===== config.mk =====
export PLATFORM = ihp-sg13g2
export DESIGN_NAME = run_ctrl
export DESIGN_NICKNAME = d
export VERILOG_FILES = /design/src/rtl/run_ctrl.sv
export SDC_FILE = /design/constraint.sdc
export NUM_CORES = 1
export LEC_CHECK = 0
export BUFFER_PORTS_ARGS = -buffer_cell sg13g2_buf_2
export CAP_MARGIN = 20
export CORE_MARGIN = 20
export CORE_UTILIZATION = 49
export CTS_CLUSTER_DIAMETER = 50
export DETAILED_ROUTE_END_ITERATION = 7
export GPL_ROUTABILITY_DRIVEN = 1
export PLACE_DENSITY = 0.73
export SLEW_MARGIN = 40
export SYNTH_ARGS = -nofsm -noshare
export SYNTH_HDL_FRONTEND = slang
export SYNTH_SLANG_ARGS = --single-unit

===== constraint.sdc =====
create_clock -name clk -period 1 [get_ports clk]
set_input_delay 0.1 -clock clk [delete_from_list [all_inputs] [get_ports clk]]
set_output_delay 0.1 -clock clk [all_outputs]
set_load 0.05 [all_outputs]

===== src/rtl/run_ctrl.sv =====
// run_ctrl -- sequences one program execution on the CPU core.
//
// On an accepted start the core is held in reset for RST_CYC cycles. It then
// receives a single-cycle req and runs until it raises done. The number of
// RUN cycles is counted and saturates at 2^CW-1. Completion is reported
// through the sticky finished flag.
//
// Optional watchdog: define RUN_CTRL_TIMEOUT_EN to abort a run once TIMEOUT
// RUN cycles have elapsed without done; the abort sets the sticky timed_out
// flag. Without the macro timed_out is tied low, RUN waits indefinitely and
// TIMEOUT is only range-checked.
//
// Parameters:
//   CW          width of cycle_count
//   RST_CYC     cycles the core is held in reset after a start (>= 1)
//   TIMEOUT     RUN-cycle limit of the watchdog (1 .. 2^CW-1)
//
// Ports:
//   clk          single clock
//   reset        synchronous active-high reset
//   start        host launch request, level sampled on every edge
//   core_done    done output of the CPU
//   core_reset   drives the CPU reset
//   core_req     drives the CPU req
//   busy         a run is in progress
//   finished     last run ended with core_done (sticky)
//   timed_out    last run was aborted by the watchdog (sticky)
//   cycle_count  RUN cycles of the current or last run

module run_ctrl #(
   parameter int CW      = 16,
   parameter int RST_CYC = 2,
   parameter int TIMEOUT = 60000
) (
   input  logic          clk,
   input  logic          reset,
   input  logic          start,
   input  logic          core_done,
   output logic          core_reset,
   output logic          core_req,
   output logic          busy,
   output logic          finished,
   output logic          timed_out,
   output logic [CW-1:0] cycle_count
);

   // Elaboration-time parameter range checks
   if (RST_CYC < 1) begin : g_bad_rst_cyc
      $error("run_ctrl: RST_CYC must be at least 1");
   end
   if ((TIMEOUT < 1) || (longint'(TIMEOUT) > ((longint'(1) << CW) - 1))) begin : g_bad_timeout
      $error("run_ctrl: TIMEOUT must lie in 1 .. 2^CW-1");
   end

   localparam int HW = $clog2(RST_CYC + 1);
   localparam logic [HW-1:0] HOLD_LAST = HW'(RST_CYC - 1);

`ifdef RUN_CTRL_TIMEOUT_EN
   localparam logic [CW-1:0] TMO_LAST = CW'(TIMEOUT - 1);

   typedef enum logic [2:0] {
      IDLE, HOLD, REQ, RUN, DONE, TOUT
   } state_t;
`else
   typedef enum logic [2:0] {
      IDLE, HOLD, REQ, RUN, DONE
   } state_t;
`endif

   state_t        state;
   state_t        state_next;
   logic [HW-1:0] hold_cnt;
   logic          launch;
   logic          run_edge;
   logic          set_finished;
`ifdef RUN_CTRL_TIMEOUT_EN
   logic          set_timed_out;
   logic          timed_out_q;
`endif

   // Next-state decode. launch marks the edge that accepts a start, run_edge
   // marks every edge taken from RUN (including the one that leaves it).
   always_comb begin
      state_next    = state;
      launch        = 1'b0;
      run_edge      = 1'b0;
      set_finished  = 1'b0;
`ifdef RUN_CTRL_TIMEOUT_EN
      set_timed_out = 1'b0;
`endif
      case (state)
         IDLE, DONE: begin
            if (start) begin
               state_next = HOLD;
               launch     = 1'b1;
            end
         end
`ifdef RUN_CTRL_TIMEOUT_EN
         TOUT: begin
            if (start) begin
               state_next = HOLD;
               launch     = 1'b1;
            end
         end
`endif
         HOLD: begin
            if (hold_cnt == HOLD_LAST) begin
               state_next = REQ;
            end
         end
         REQ: begin
            state_next = RUN;
         end
         RUN: begin
            run_edge = 1'b1;
            // done has priority over a watchdog expiry on the same edge
            if (core_done) begin
               state_next   = DONE;
               set_finished = 1'b1;
            end
`ifdef RUN_CTRL_TIMEOUT_EN
            else if (cycle_count == TMO_LAST) begin
               state_next    = TOUT;
               set_timed_out = 1'b1;
            end
`endif
         end
         default: begin
            state_next = IDLE;
         end
      endcase
   end

   // State register, hold counter, saturating cycle counter, sticky flags
   always_ff @(posedge clk) begin
      if (reset) begin
         state       <= IDLE;
         hold_cnt    <= '0;
         cycle_count <= '0;
         finished    <= 1'b0;
`ifdef RUN_CTRL_TIMEOUT_EN
         timed_out_q <= 1'b0;
`endif
      end else begin
         state <= state_next;

         if (launch) begin
            hold_cnt <= '0;
         end else if (state == HOLD) begin
            hold_cnt <= hold_cnt + 1'b1;
         end

         if (launch) begin
            cycle_count <= '0;
         end else if (run_edge && (cycle_count != '1)) begin
            cycle_count <= cycle_count + 1'b1;
         end

         if (launch) begin
            finished <= 1'b0;
         end else if (set_finished) begin
            finished <= 1'b1;
         end

`ifdef RUN_CTRL_TIMEOUT_EN
         if (launch) begin
            timed_out_q <= 1'b0;
         end else if (set_timed_out) begin
            timed_out_q <= 1'b1;
         end
`endif
      end
   end

`ifdef RUN_CTRL_TIMEOUT_EN
   assign timed_out = timed_out_q;
`else
   assign timed_out = 1'b0;
`endif

   // Core controls and busy are decoded purely from the state register
   assign core_reset = (state != REQ) && (state != RUN);
   assign core_req   = (state == REQ);
   assign busy       = (state == HOLD) || (state == REQ) || (state == RUN);

endmodule


[Yosys cells after proc, flatten, opt, wreduce, memory -nomap -nowiden]
Index checks and enable logic that the tools add are counted.
Word-level totals
  logic and storage cells: 34
  output and inout bits: 21
  bits in registers: 22
  bits of input ports: 4
Operators by class
  reduce and logical (&&, ||, !) cells: 8
  equal/unequal tests: 11
  muxes and demuxes: 9
  $add $sub $neg: 2
Operator list (number)
  16-bit by 1-bit adder with 16-bit output, second input constant: 1
  16-bit != test, second input constant: 1
  3-bit case mux with 4 select lines: 1
  3-bit 2-to-1 mux: 3
  3-bit by 2-bit == test with 1-bit output, second input constant: 2
  2-bit != test, second input constant: 3
  3-bit by 2-bit != test with 1-bit output, second input constant: 2
  1-bit 2-to-1 mux: 5
  2-bit OR reduction: 2
  3-bit by 1-bit == test with 1-bit output, second input constant: 1
  3-bit == test, second input constant: 1
  3-bit zero test: 1
  3-bit AND reduction: 1
  2-bit by 1-bit adder with 2-bit output, second input constant: 1
  2-bit by 1-bit == test with 1-bit output, second input constant: 1
  1-bit logical AND: 2
  1-bit logical OR: 2

[Logic depth before layout (Yosys ltp)]
Gate-level depths: netlist of run 1.
  word-level depth: 4
  gate-level depth with buffers: 6
  mapped depth without buffers: 4

[Least setup slack after synthesis of run 1]
Ideal clock, no wire load.
  path kind: flip-flop to flip-flop
  start: register cycle_count[0]
  end: register cycle_count[11]
  setup time: 0.122 ns
  clock period less this slack: 1.334 ns
  stages on the path, launching flop included: 5
  path buffers: 0
  data required time: 0.878 ns
  data arrival time: 1.212 ns
  setup slack: -0.334 ns
  cell sequence: dfrbpq_1 -> nand4_1 -> or3_1 -> nor4_1 -> mux2_1
On the way
  cells in the longest elaborated chain, start to end: 2
  elaborated cells on any way between the ends: 3
  classes of those cells: add/sub: 1; eq/ne: 1; reduce/logical: 1
RTL lines
  from (decl): line 44  | output logic [CW-1:0] cycle_count
  from (signal assigned): line 156  | cycle_count <= cycle_count + 1'b1;
  parallel branches: the longest is 2 deep, another holds 16-bit by 1-bit adder with 16-bit output
Parallel ways; which one is timed is not known.
A chain may end at the register's enable or synchronous reset.

[Worst setup path in the final report of run 1]
  start: register state[2]
  end: register cycle_count[13]
On the way
  cells in the longest elaborated chain, start to end: 4
  elaborated cells on any way between the ends: 8
  classes of those cells: eq/ne: 2; mux: 2; reduce/logical: 4
RTL lines
  from (decl): line 70  | state_t state;
  from (signal assigned): line 145  | state <= state_next;
  3-bit == test or 3-bit zero test (tied branches): line 91  | case (state)
  2-bit OR reduction: line 91
  1-bit 2-to-1 mux: line 91
  2-bit OR reduction (no line)
Several ways; a longest one is shown, not always the timed one.

==> results.toml, run 1 <==
[synth]
yosysWarnings = 1
ys_ff_latch = 22
synthTopCellsByArea = "dfrbpq_1, nor2_1, nor3_1"
synth_ff_type = "dfrbpq_1"
syn_area_sq_um = 2150
synth.most_common_cell = "dfrbpq_1"
yosysTopAreaCell = "dfrbpq_1"
synth_area_per_cell_sq_um = 16.1
synth_cells = 134
yosysTopAreaCellShare_pct = 50.1
synthTopCellsByCount = "dfrbpq_1, nor2_1, nor3_1"
synth_cell_types = 31
ys_seq_area_share_pct = 50.1

[sta]
tightest_slew_ns = 0.183
clock_skew_ns = 0.00718
post-route-period-util_pct = 112
drv_fanout = 0
setup_tns_ns = -1.04
max_freq_ghz = 0.892
holdWs_ns = 0.0427
finalHoldViolations = 0
finalSetupViolations = 14
finalWorstSetupSlack_ns = -0.121
slew_headroom_pct = 92.7
rsz0062_at_grt = "yes"
period_minus_slack_ns = 1.12
timing.final.max_slew_violations = 0

[floorplanning]
die_width_microns = 106
die_area_sq_um = 11300
core_sq_um = 3980
rows = 16
chipHeight_microns = 106
initial_core_util_pct = 54.1
tap_cells = 0
ios = 25

[critical_path]
critPathLaunchType = "flop"
worst_setup_path_end_kind = "flop"
critPathKind = "flop to flop"
cpPeakStageDelay_ns = 0.20
worstPathRequired_ns = 1.10
critical_path.cell_chain = "nand3b_1 > buf_4 > nor4_2 > buf_2 > buf_1 > and4_1 > nor3_1"
critPathSlowestCell = "dfrbpq_1"
worstPathArrival_ns = 1.22
crit_family = "simple AND/OR/NAND/NOR gates"
critPathBufInv = 3
crit_path_max_fanout = 6

[final_layout]
fin_cells = 236
area_delta_synth_final_pct = 51.2
finalNetCount = 240
drive_above_1_share_pct = 36.0
antenna_cells = 0

[cts]
clkTransAtPathRegs_ns = 0.07
cts-root-buf = "buf_2"
ctsHoldBuffers = 0
cts.path.max_buffers = 2
htreeDepth = 2
clkLatencyLatePin_ns = 0.21
cts_sinks = 22
cts_buffers = 5
cts_tree = "built"

[power]
ir_drop_v = 0.00502
p_int_uw = 1380
power_density_nw_per_um2 = 517
switching_share_pct = 18.0
pwr-share-clk_pct = 18.3
total_power_uw = 1680
power_frac_comb_pct = 10.2
seqPwrFrac_pct = 71.5
p_leak_uw = 0.0661
p_sw_uw = 302

[route]
first_pass_iters = 4
drt-total-wl_mm = 4.89
drt-vias-per-instance = 5.42
drt-initial-drc-count = 94
remaining_drc_errors = 0
routed-via-count = 1279
detail_route.wl_per_cell_microns = 20.7
drtAntennaViolNets = 0

[place]
io_buffer_count = 23
post-place-cells = 214
place_congestion = 0.479
dp_hpwl_mm = 3.46

[grt]
grt_max_degree = 9
grt_overflow = 0
antenna_found_initial = 0
grt_pass1_wl_mm = 7.62
grt_pass1_vias = 1275
grt_usage_pct = 6.18

[worst_hold_path]
holdCritPathClass = "primary input to flop"

[outcome]
status = "finished with violations"
violations = "setup timing"

[job]
maxCapViolations = 0
through the flow:
| step | util (%) | instance area [sq um] | setup slack, ns |
|---|---|---|---|
| 6_report | 81.8 | 3250 | -0.121 |
| 5_1_grt | 81.8 | 3250 | -0.171 |
| 4_1_cts | 77.1 | 3070 | -0.0566 |
| 3_5_place_dp | 71.4 | 2840 | -0.0645 |
| 3_3_place_gp | 71.4 | 2840 | -0.0344 |
| 2_1_floorplan | - | 2340 | -0.215 |
timing repair:
item,4_1_cts,5_1_grt
pin swaps,16,15
gates resized for setup,25,25
gates cloned,0,0
endpoints found under the setup margin,17,20
setup buffers,5,14
cells in the final DEF (no fill, tap or decap), types with 7 or more instances in the layout:
cell type,instances
buf_2,35
dfrbpq_2,16
buf_1,38
nor2_1,13
buf_8,8
a21oi_1,9
tiehi,22
nor3_1,7
inv_1,12
cell type report:
type	instances	area (sq um)
inverter	11	61.7
tie	23	167
fill	162	724
multi-input combinational	94	1080
clock buffer	5	45.4
timing repair buffer	79	780
clock inverter	2	10.9
sequential	22	1110
logic make-up (layout without fill, tap and decap cells):
group,count (synthesis),in the layout,share of synthesized area (%)
AND/OR/NAND/NOR,69,69,30.4
other,2,23,0.675
XOR/XNOR,2,2,1.35
multiplexers,4,4,3.37
buffers and inverters,16,97,4.89
flip-flops,22,22,50.1
AO/OA/AOI/OAI,19,19,9.19
flip-flops by register name (all words and copies together) (netlist names):
register and flops:
cycle_count 16, state 3, hold_cnt 2, finished 1
power groups by stage:
stage / clock [uW] / combinational [uW] / sequential [uW]
finish: 307 / 171 / 1200
global placement: 0 / 117 / 1220
detailed placement: 0 / 121 / 1220
global route: 356 / 186 / 1200
CTS: 312 / 132 / 1200
floorplan: 0 / 77.0 / 1230
layer usage:
layer	track usage, %	part of all wire, %	up-vias	wire length (microns)
Metal3	8.99	41	26	2000
Metal2	16.7	57	581	2800
Metal4	0	1.8	0	90
Metal1	-	-	672	-
Metal5	0	0	-	0
path summary, 6_finish.rpt:
| check | startpoint | endpoint | slack, ns | cells past startpoint |
|---|---|---|---|---|
| worst min register to register | finished$_SDFFE_PP0P_ | finished$_SDFFE_PP0P_ | 0.29 | 2 |
| worst max register to register | state[2]$_SDFFE_PP0P_ | cycle_count[13]$_SDFFE_PP0P_ | -0.12 | 7 |
| worst min-delay path | reset | state[2]$_SDFFE_PP0P_ | 0.04 | 2 |
| worst max-delay path | state[2]$_SDFFE_PP0P_ | cycle_count[13]$_SDFFE_PP0P_ | -0.12 | 7 |
(Power assumes the default switching activity.)
==> inputs of run 2 (changes only) <==
--- a/config.mk
+++ b/config.mk
@@ -8,11 +8,12 @@
 export BUFFER_PORTS_ARGS = -buffer_cell sg13g2_buf_2
 export CAP_MARGIN = 20
 export CORE_MARGIN = 20
-export CORE_UTILIZATION = 49
+export CORE_UTILIZATION = 51
+export CTS_BUF_LIST = sg13g2_buf_8
 export CTS_CLUSTER_DIAMETER = 50
 export DETAILED_ROUTE_END_ITERATION = 7
 export GPL_ROUTABILITY_DRIVEN = 1
-export PLACE_DENSITY = 0.73
+export PLACE_DENSITY = 0.76
 export SLEW_MARGIN = 40
 export SYNTH_ARGS = -nofsm -noshare
 export SYNTH_HDL_FRONTEND = slang
==> run 2 against run 1 <==
Effect of this change:
- die area fell by 2.5%
- critical endpoint is now cycle_count[14]$_SDFFE_PP0P_
- sequential share of layout area rose by 0.49 points
- the flow still finishes with violations (setup timing)
- count of clock-buffer cells in the layout did not move
- core utilization barely moved
- global-route usage rose by 0.33 points
- largest cell class unchanged
- critical path type unchanged
- routed wire length rose by 6.4%
- clock skew fell by 0.0048 ns
- non-clock buffer count fell by 4
- hold slack improved by 0.070 ns
==> results.toml, run 2 (synthesis gave the netlist of run 1 again) <==
[final_layout]
layout.cells.most_common = "buf_1"
final_cell_mix = "buf_1, buf_2, tiehi"
max_flop_register = "cycle_count"
area_delta_synth_final_pct = 47.8
fillers = 154
fin_cells = 232
largest_registers = "cycle_count x16, state x3, hold_cnt x2"
largest_register_ffs = 16
antenna_cells = 0
finalNetCount = 236
drive_above_1_share_pct = 31.5

[floorplanning]
tap_cells = 0
chipHeight_microns = 105
ios = 25
die_width_microns = 105
die_area_sq_um = 11000
initial_core_util_pct = 55.3
core_sq_um = 3890
rows = 16

[route]
drt-vias-per-instance = 5.61
remaining_drc_errors = 0
detail_route.wl_per_cell_microns = 22.4
drt-initial-drc-count = 133
routed-via-count = 1302
first_pass_iters = 4
drt-total-wl_mm = 5.21
drtAntennaViolNets = 0

[cts]
cts_tree = "built"
cts.path.max_buffers = 2
clkLatencyLatePin_ns = 0.14
cts_sinks = 22
cts_buffers = 5
clkTransAtPathRegs_ns = 0.03
cts-root-buf = "buf_8"
htreeDepth = 2
ctsHoldBuffers = 0

[grt]
grt_max_degree = 9
grt_pass1_vias = 1238
grt_usage_pct = 6.51
grt_pass1_wl_mm = 7.76
antenna_found_initial = 0
grt_overflow = 0

[critical_path]
critPathLaunchType = "flop"
worst_setup_path_end_kind = "flop"
timing.rr.end = "cycle_count[14]$_SDFFE_PP0P_"
worstPathRequired_ns = 0.99
reg2reg_slack_ns = -0.14
worstPathArrival_ns = 1.13
reg2reg_depth = 6
critPathKind = "flop to flop"
r2r-start = "state[2]$_SDFFE_PP0P_"
crit_path_max_fanout = 7

[worst_hold_path]
hold_start = "reset"
holdCritPathClass = "primary input to flop"
whs_path_depth = 2
min_to = "state[0]$_SDFFE_PP0P_"

[sta]
period_minus_slack_ns = 1.14
finalHoldViolations = 0
tightest_slew_ns = 0.187
rsz0062_at_grt = "yes"
setup_tns_ns = -0.951
clock_skew_ns = 0.00238
drv_fanout = 0
slew_headroom_pct = 92.5
finalWorstSetupSlack_ns = -0.136
post-route-period-util_pct = 114
holdWs_ns = 0.113
timing.final.max_slew_violations = 0
max_freq_ghz = 0.880
finalSetupViolations = 16

[power]
seqPwrFrac_pct = 62.7
ir_drop_v = 0.00680
p_leak_uw = 0.0646
pwr-share-clk_pct = 30.5
p_int_uw = 1630
switching_share_pct = 15.8
total_power_uw = 1930
power_density_nw_per_um2 = 608
p_sw_uw = 306
power_frac_comb_pct = 6.7

[place]
dp_hpwl_mm = 3.75
io_buffer_count = 23
place_congestion = 0.489
preCtsSetupSlack_ns = -0.0746
post-place-cells = 215

[outcome]
status = "finished with violations"
violations = "setup timing"

[job]
maxCapViolations = 0
## run 2: changes by cell type in the layout (fill, tap and decap cells not counted), moves of 2 or more
cell / change
a21oi_1: +2
dfrbpq_2: -5
a21oi_2: -2
buf_1: -2
dfrbpq_1: +5
## run 2: worst max path at each step
stage | startpoint | to | cells past startpoint | slack (ns)
floorplan | cycle_count[0]$_SDFFE_PP0P_ | cycle_count[11]$_SDFFE_PP0P_ | 4 | -0.22
global placement | cycle_count[0]$_SDFFE_PP0P_ | cycle_count[14]$_SDFFE_PP0P_ | 6 | -0.05
detailed placement | cycle_count[2]$_SDFFE_PP0P_ | cycle_count[14]$_SDFFE_PP0P_ | 6 | -0.07
CTS | state[2]$_SDFFE_PP0P_ | cycle_count[14]$_SDFFE_PP0P_ | 6 | -0.07
global route | state[0]$_SDFFE_PP0P_ | cycle_count[14]$_SDFFE_PP0P_ | 6 | -0.17
finish | state[2]$_SDFFE_PP0P_ | cycle_count[14]$_SDFFE_PP0P_ | 6 | -0.14
## run 2: metal layers
metal / vias to the layer above / global-route usage [%] / routed length (microns)
Metal1: 663 / - / -
Metal2: 580 / 18.5 / 2860
Metal3: 59 / 8.74 / 1910
Metal4: 0 / 0.226 / 440
Metal5: - / 0 / 0
## run 2: timing repair
item / in CTS / in global routing
setup buffers: 4 / 6
setup endpoints to repair: 15 / 20
resized for setup: 11 / 12
cloned: 0 / 0
pin swaps: 18 / 5
## run 2: power by group through the flow
stage	sequential (uW)	combinational, uW	clock, uW
floorplan	1230	77.0	0
global placement	1220	117	0
detailed placement	1220	122	0
CTS	1210	124	595
global route	1210	145	635
finish	1210	130	591
## run 2: area by class of cell
cell class | count | area, sq um | area share (%)
repair buffers | 75 | 660 | 20.8
flip-flops and latches | 22 | 1100 | 34.5
clock buffers | 5 | 118 | 3.71
inverters | 11 | 59.9 | 1.88
multi-input cells | 94 | 1070 | 33.5
clock inverters | 2 | 10.9 | 0.342
tie cells | 23 | 167 | 5.25
## run 2: critical path: stages (launching register included)
cell	delay [ns]
dfrbpq_1	0.17
nand3b_1	0.12
buf_4	0.11
nor4_2	0.16
buf_2	0.15
nand3_1	0.11
a221oi_1	0.17
## run 2: metrics by stage
stage,utilization [%],instance area (sq um)
after global routing,81.8,3180
after detailed placement,73.3,2850
after floorplan,-,2340
final,81.8,3180
after global placement,73.3,2850
after CTS,78.7,3060
==> inputs of run 3 (changes only) <==
--- a/config.mk
+++ b/config.mk
@@ -7,13 +7,13 @@
 export LEC_CHECK = 0
 export BUFFER_PORTS_ARGS = -buffer_cell sg13g2_buf_2
 export CAP_MARGIN = 20
-export CORE_MARGIN = 20
-export CORE_UTILIZATION = 51
+export CORE_AREA = 20 20 83 86
 export CTS_BUF_LIST = sg13g2_buf_8
 export CTS_CLUSTER_DIAMETER = 50
 export DETAILED_ROUTE_END_ITERATION = 7
+export DIE_AREA = 0 0 103 106
 export GPL_ROUTABILITY_DRIVEN = 1
-export PLACE_DENSITY = 0.76
+export PLACE_DENSITY = 0.78
 export SLEW_MARGIN = 40
 export SYNTH_ARGS = -nofsm -noshare
 export SYNTH_HDL_FRONTEND = slang
==> constraint.sdc (replaced) <==
create_clock -name clk -period 1.1 [get_ports clk]
set_input_delay 0.11 -clock clk [delete_from_list [all_inputs] [get_ports clk]]
set_output_delay 0.11 -clock clk [all_outputs]
set_load 0.05 [all_outputs]
==> run 3 against run 2 <==
Effect of this change:
- the run still ends with setup timing unresolved
- flip-flop and latch count unchanged
- global-route usage down 0.69 points
- clock skew down 0.0013 ns
- maximum frequency up 1.3%
- sequential share of layout area up 2.3 points
- final area down 6.3%
- routed wire length down 12%
- die area down 0.89%
- setup slack better by 0.12 ns
- largest cell class unchanged
==> results.toml, run 3 (synthesis gave the netlist of run 1 again) <==
[outcome]
status = "finished with violations"
violations = "setup timing"

[power]
power_density_nw_per_um2 = 591
ir_drop_v = 0.00625
p_leak_uw = 0.0682

[sta]
drv_fanout = 0
rsz0062_at_grt = "yes"
timing.final.max_slew_violations = 0
period_minus_slack_ns = 1.12
tightest_slew_ns = 0.211
max_freq_ghz = 0.892
clock_skew_ns = 0.00107
setup_tns_ns = -0.0443
slew_headroom_pct = 91.6
finalWorstSetupSlack_ns = -0.0213
post-route-period-util_pct = 102
finalHoldViolations = 0
finalSetupViolations = 3

[grt]
grt_pass1_wl_mm = 6.93
grt_usage_pct = 5.83
grtUsagemetal3_pct = 9.12
antenna_found_initial = 0
gr-max-usage-layer = "Metal2"
grt_util_metal2_pct = 15.1
grt_pass1_vias = 1198
grt_max_degree = 9
use_metal4_pct = 0
grt_overflow = 0

[route]
remaining_drc_errors = 0
drtAntennaViolNets = 0
drt-total-wl_mm = 4.57
drt-vias-per-instance = 5.64
drt-initial-drc-count = 79
detail_route.wl_per_cell_microns = 21.7
first_pass_iters = 4
routed-via-count = 1190

[final_layout]
drive_above_1_share_pct = 29.4
layout.cells.most_common = "buf_2"
fin_cells = 211
largest_registers = "cycle_count x16, state x3, hold_cnt x2"
area_delta_synth_final_pct = 38.5
finalNetCount = 215
final_cell_mix = "buf_2, tiehi, buf_1"
antenna_cells = 0
fillers = 157
largest_register_ffs = 16
final_area_sq_um = 2980
max_flop_register = "cycle_count"
final_util_pct = 79.0

[critical_path]
reg2reg_slack_ns = -0.02
crit_path_max_fanout = 6
critPathKind = "flop to flop"
worst_setup_path_end_kind = "flop"
worstPathArrival_ns = 1.15
critPathLaunchType = "flop"
worstPathRequired_ns = 1.13

[job]
maxCapViolations = 0

[place]
io_buffer_count = 23
dp_hpwl_mm = 3.28
postPlaceCellArea_sq_um = 2690
preCtsSetupSlack_ns = -0.0978
place_congestion = 0.491
post-place-cells = 194

[cts]
cts_buffers = 5
cts.path.max_buffers = 2
cts_sinks = 22
clkLatencyLatePin_ns = 0.14
cts_tree = "built"
ctsHoldBuffers = 0
clkTransAtPathRegs_ns = 0.03
cts-root-buf = "buf_8"
htreeDepth = 2

[floorplanning]
rows = 16
ios = 25
chipHeight_microns = 106
initial_core_util_pct = 57.0
tap_cells = 0
die_area_sq_um = 10900
die_width_microns = 103
core_sq_um = 3770

[worst_hold_path]
holdCritPathClass = "primary input to flop"
## run 3: worst max-delay path: stages, from the launching register on
cell,delay (ns)
dfrbpq_2,0.19
nand4_1,0.11
buf_2,0.14
or2_1,0.16
nor4_2,0.20
mux2_1,0.19
## run 3: area by class of cell
type	count	area [sq um]	area share, %
Clock buffer	5	118	3.96
Clock inverter	2	10.9	0.365
Inverter	11	59.9	2.01
Multi-Input combinational cell	94	1020	34.3
Sequential cell	22	1100	36.8
Tie cell	23	167	5.60
Timing Repair Buffer	54	504	16.9
## run 3: routing by layer
metal / wire, microns / part of all wire, %
Metal2: 2320 / 51
Metal3: 1980 / 43
Metal4: 282 / 6.2
Metal5: 0 / 0
## run 3: path summary, 6_finish.rpt
check | cells past startpoint | from | to
setup / recovery | 5 | cycle_count[3]$_SDFFE_PP0P_ | cycle_count[7]$_SDFFE_PP0P_
hold reg to reg | 2 | finished$_SDFFE_PP0P_ | finished$_SDFFE_PP0P_
hold / removal | 2 | reset | state[0]$_SDFFE_PP0P_
setup reg to reg | 5 | cycle_count[3]$_SDFFE_PP0P_ | cycle_count[7]$_SDFFE_PP0P_
## run 3: timing repair
| item | CTS | global route |
|---|---|---|
| pin swaps | 3 | 12 |
| setup buffers | 5 | 5 |
| resized for setup | 1 | 14 |
| setup endpoints to repair | 9 | 16 |
## run 3: power breakdown
part / internal [uW] / total [uW] / switching [uW]
clock network: 340 / 545 / 205
registers: 1100 / 1100 / 3.43
logic: 41.6 / 114 / 72.8
## run 3: stage by stage
stage                     hold WS [ns]  total power [uW]
after global routing             0.129              1810
after detailed placement         0.271              1220
after global placement           0.270              1220
after floorplan                  0.166              1180
after CTS                        0.122              1770
final                            0.124              1760
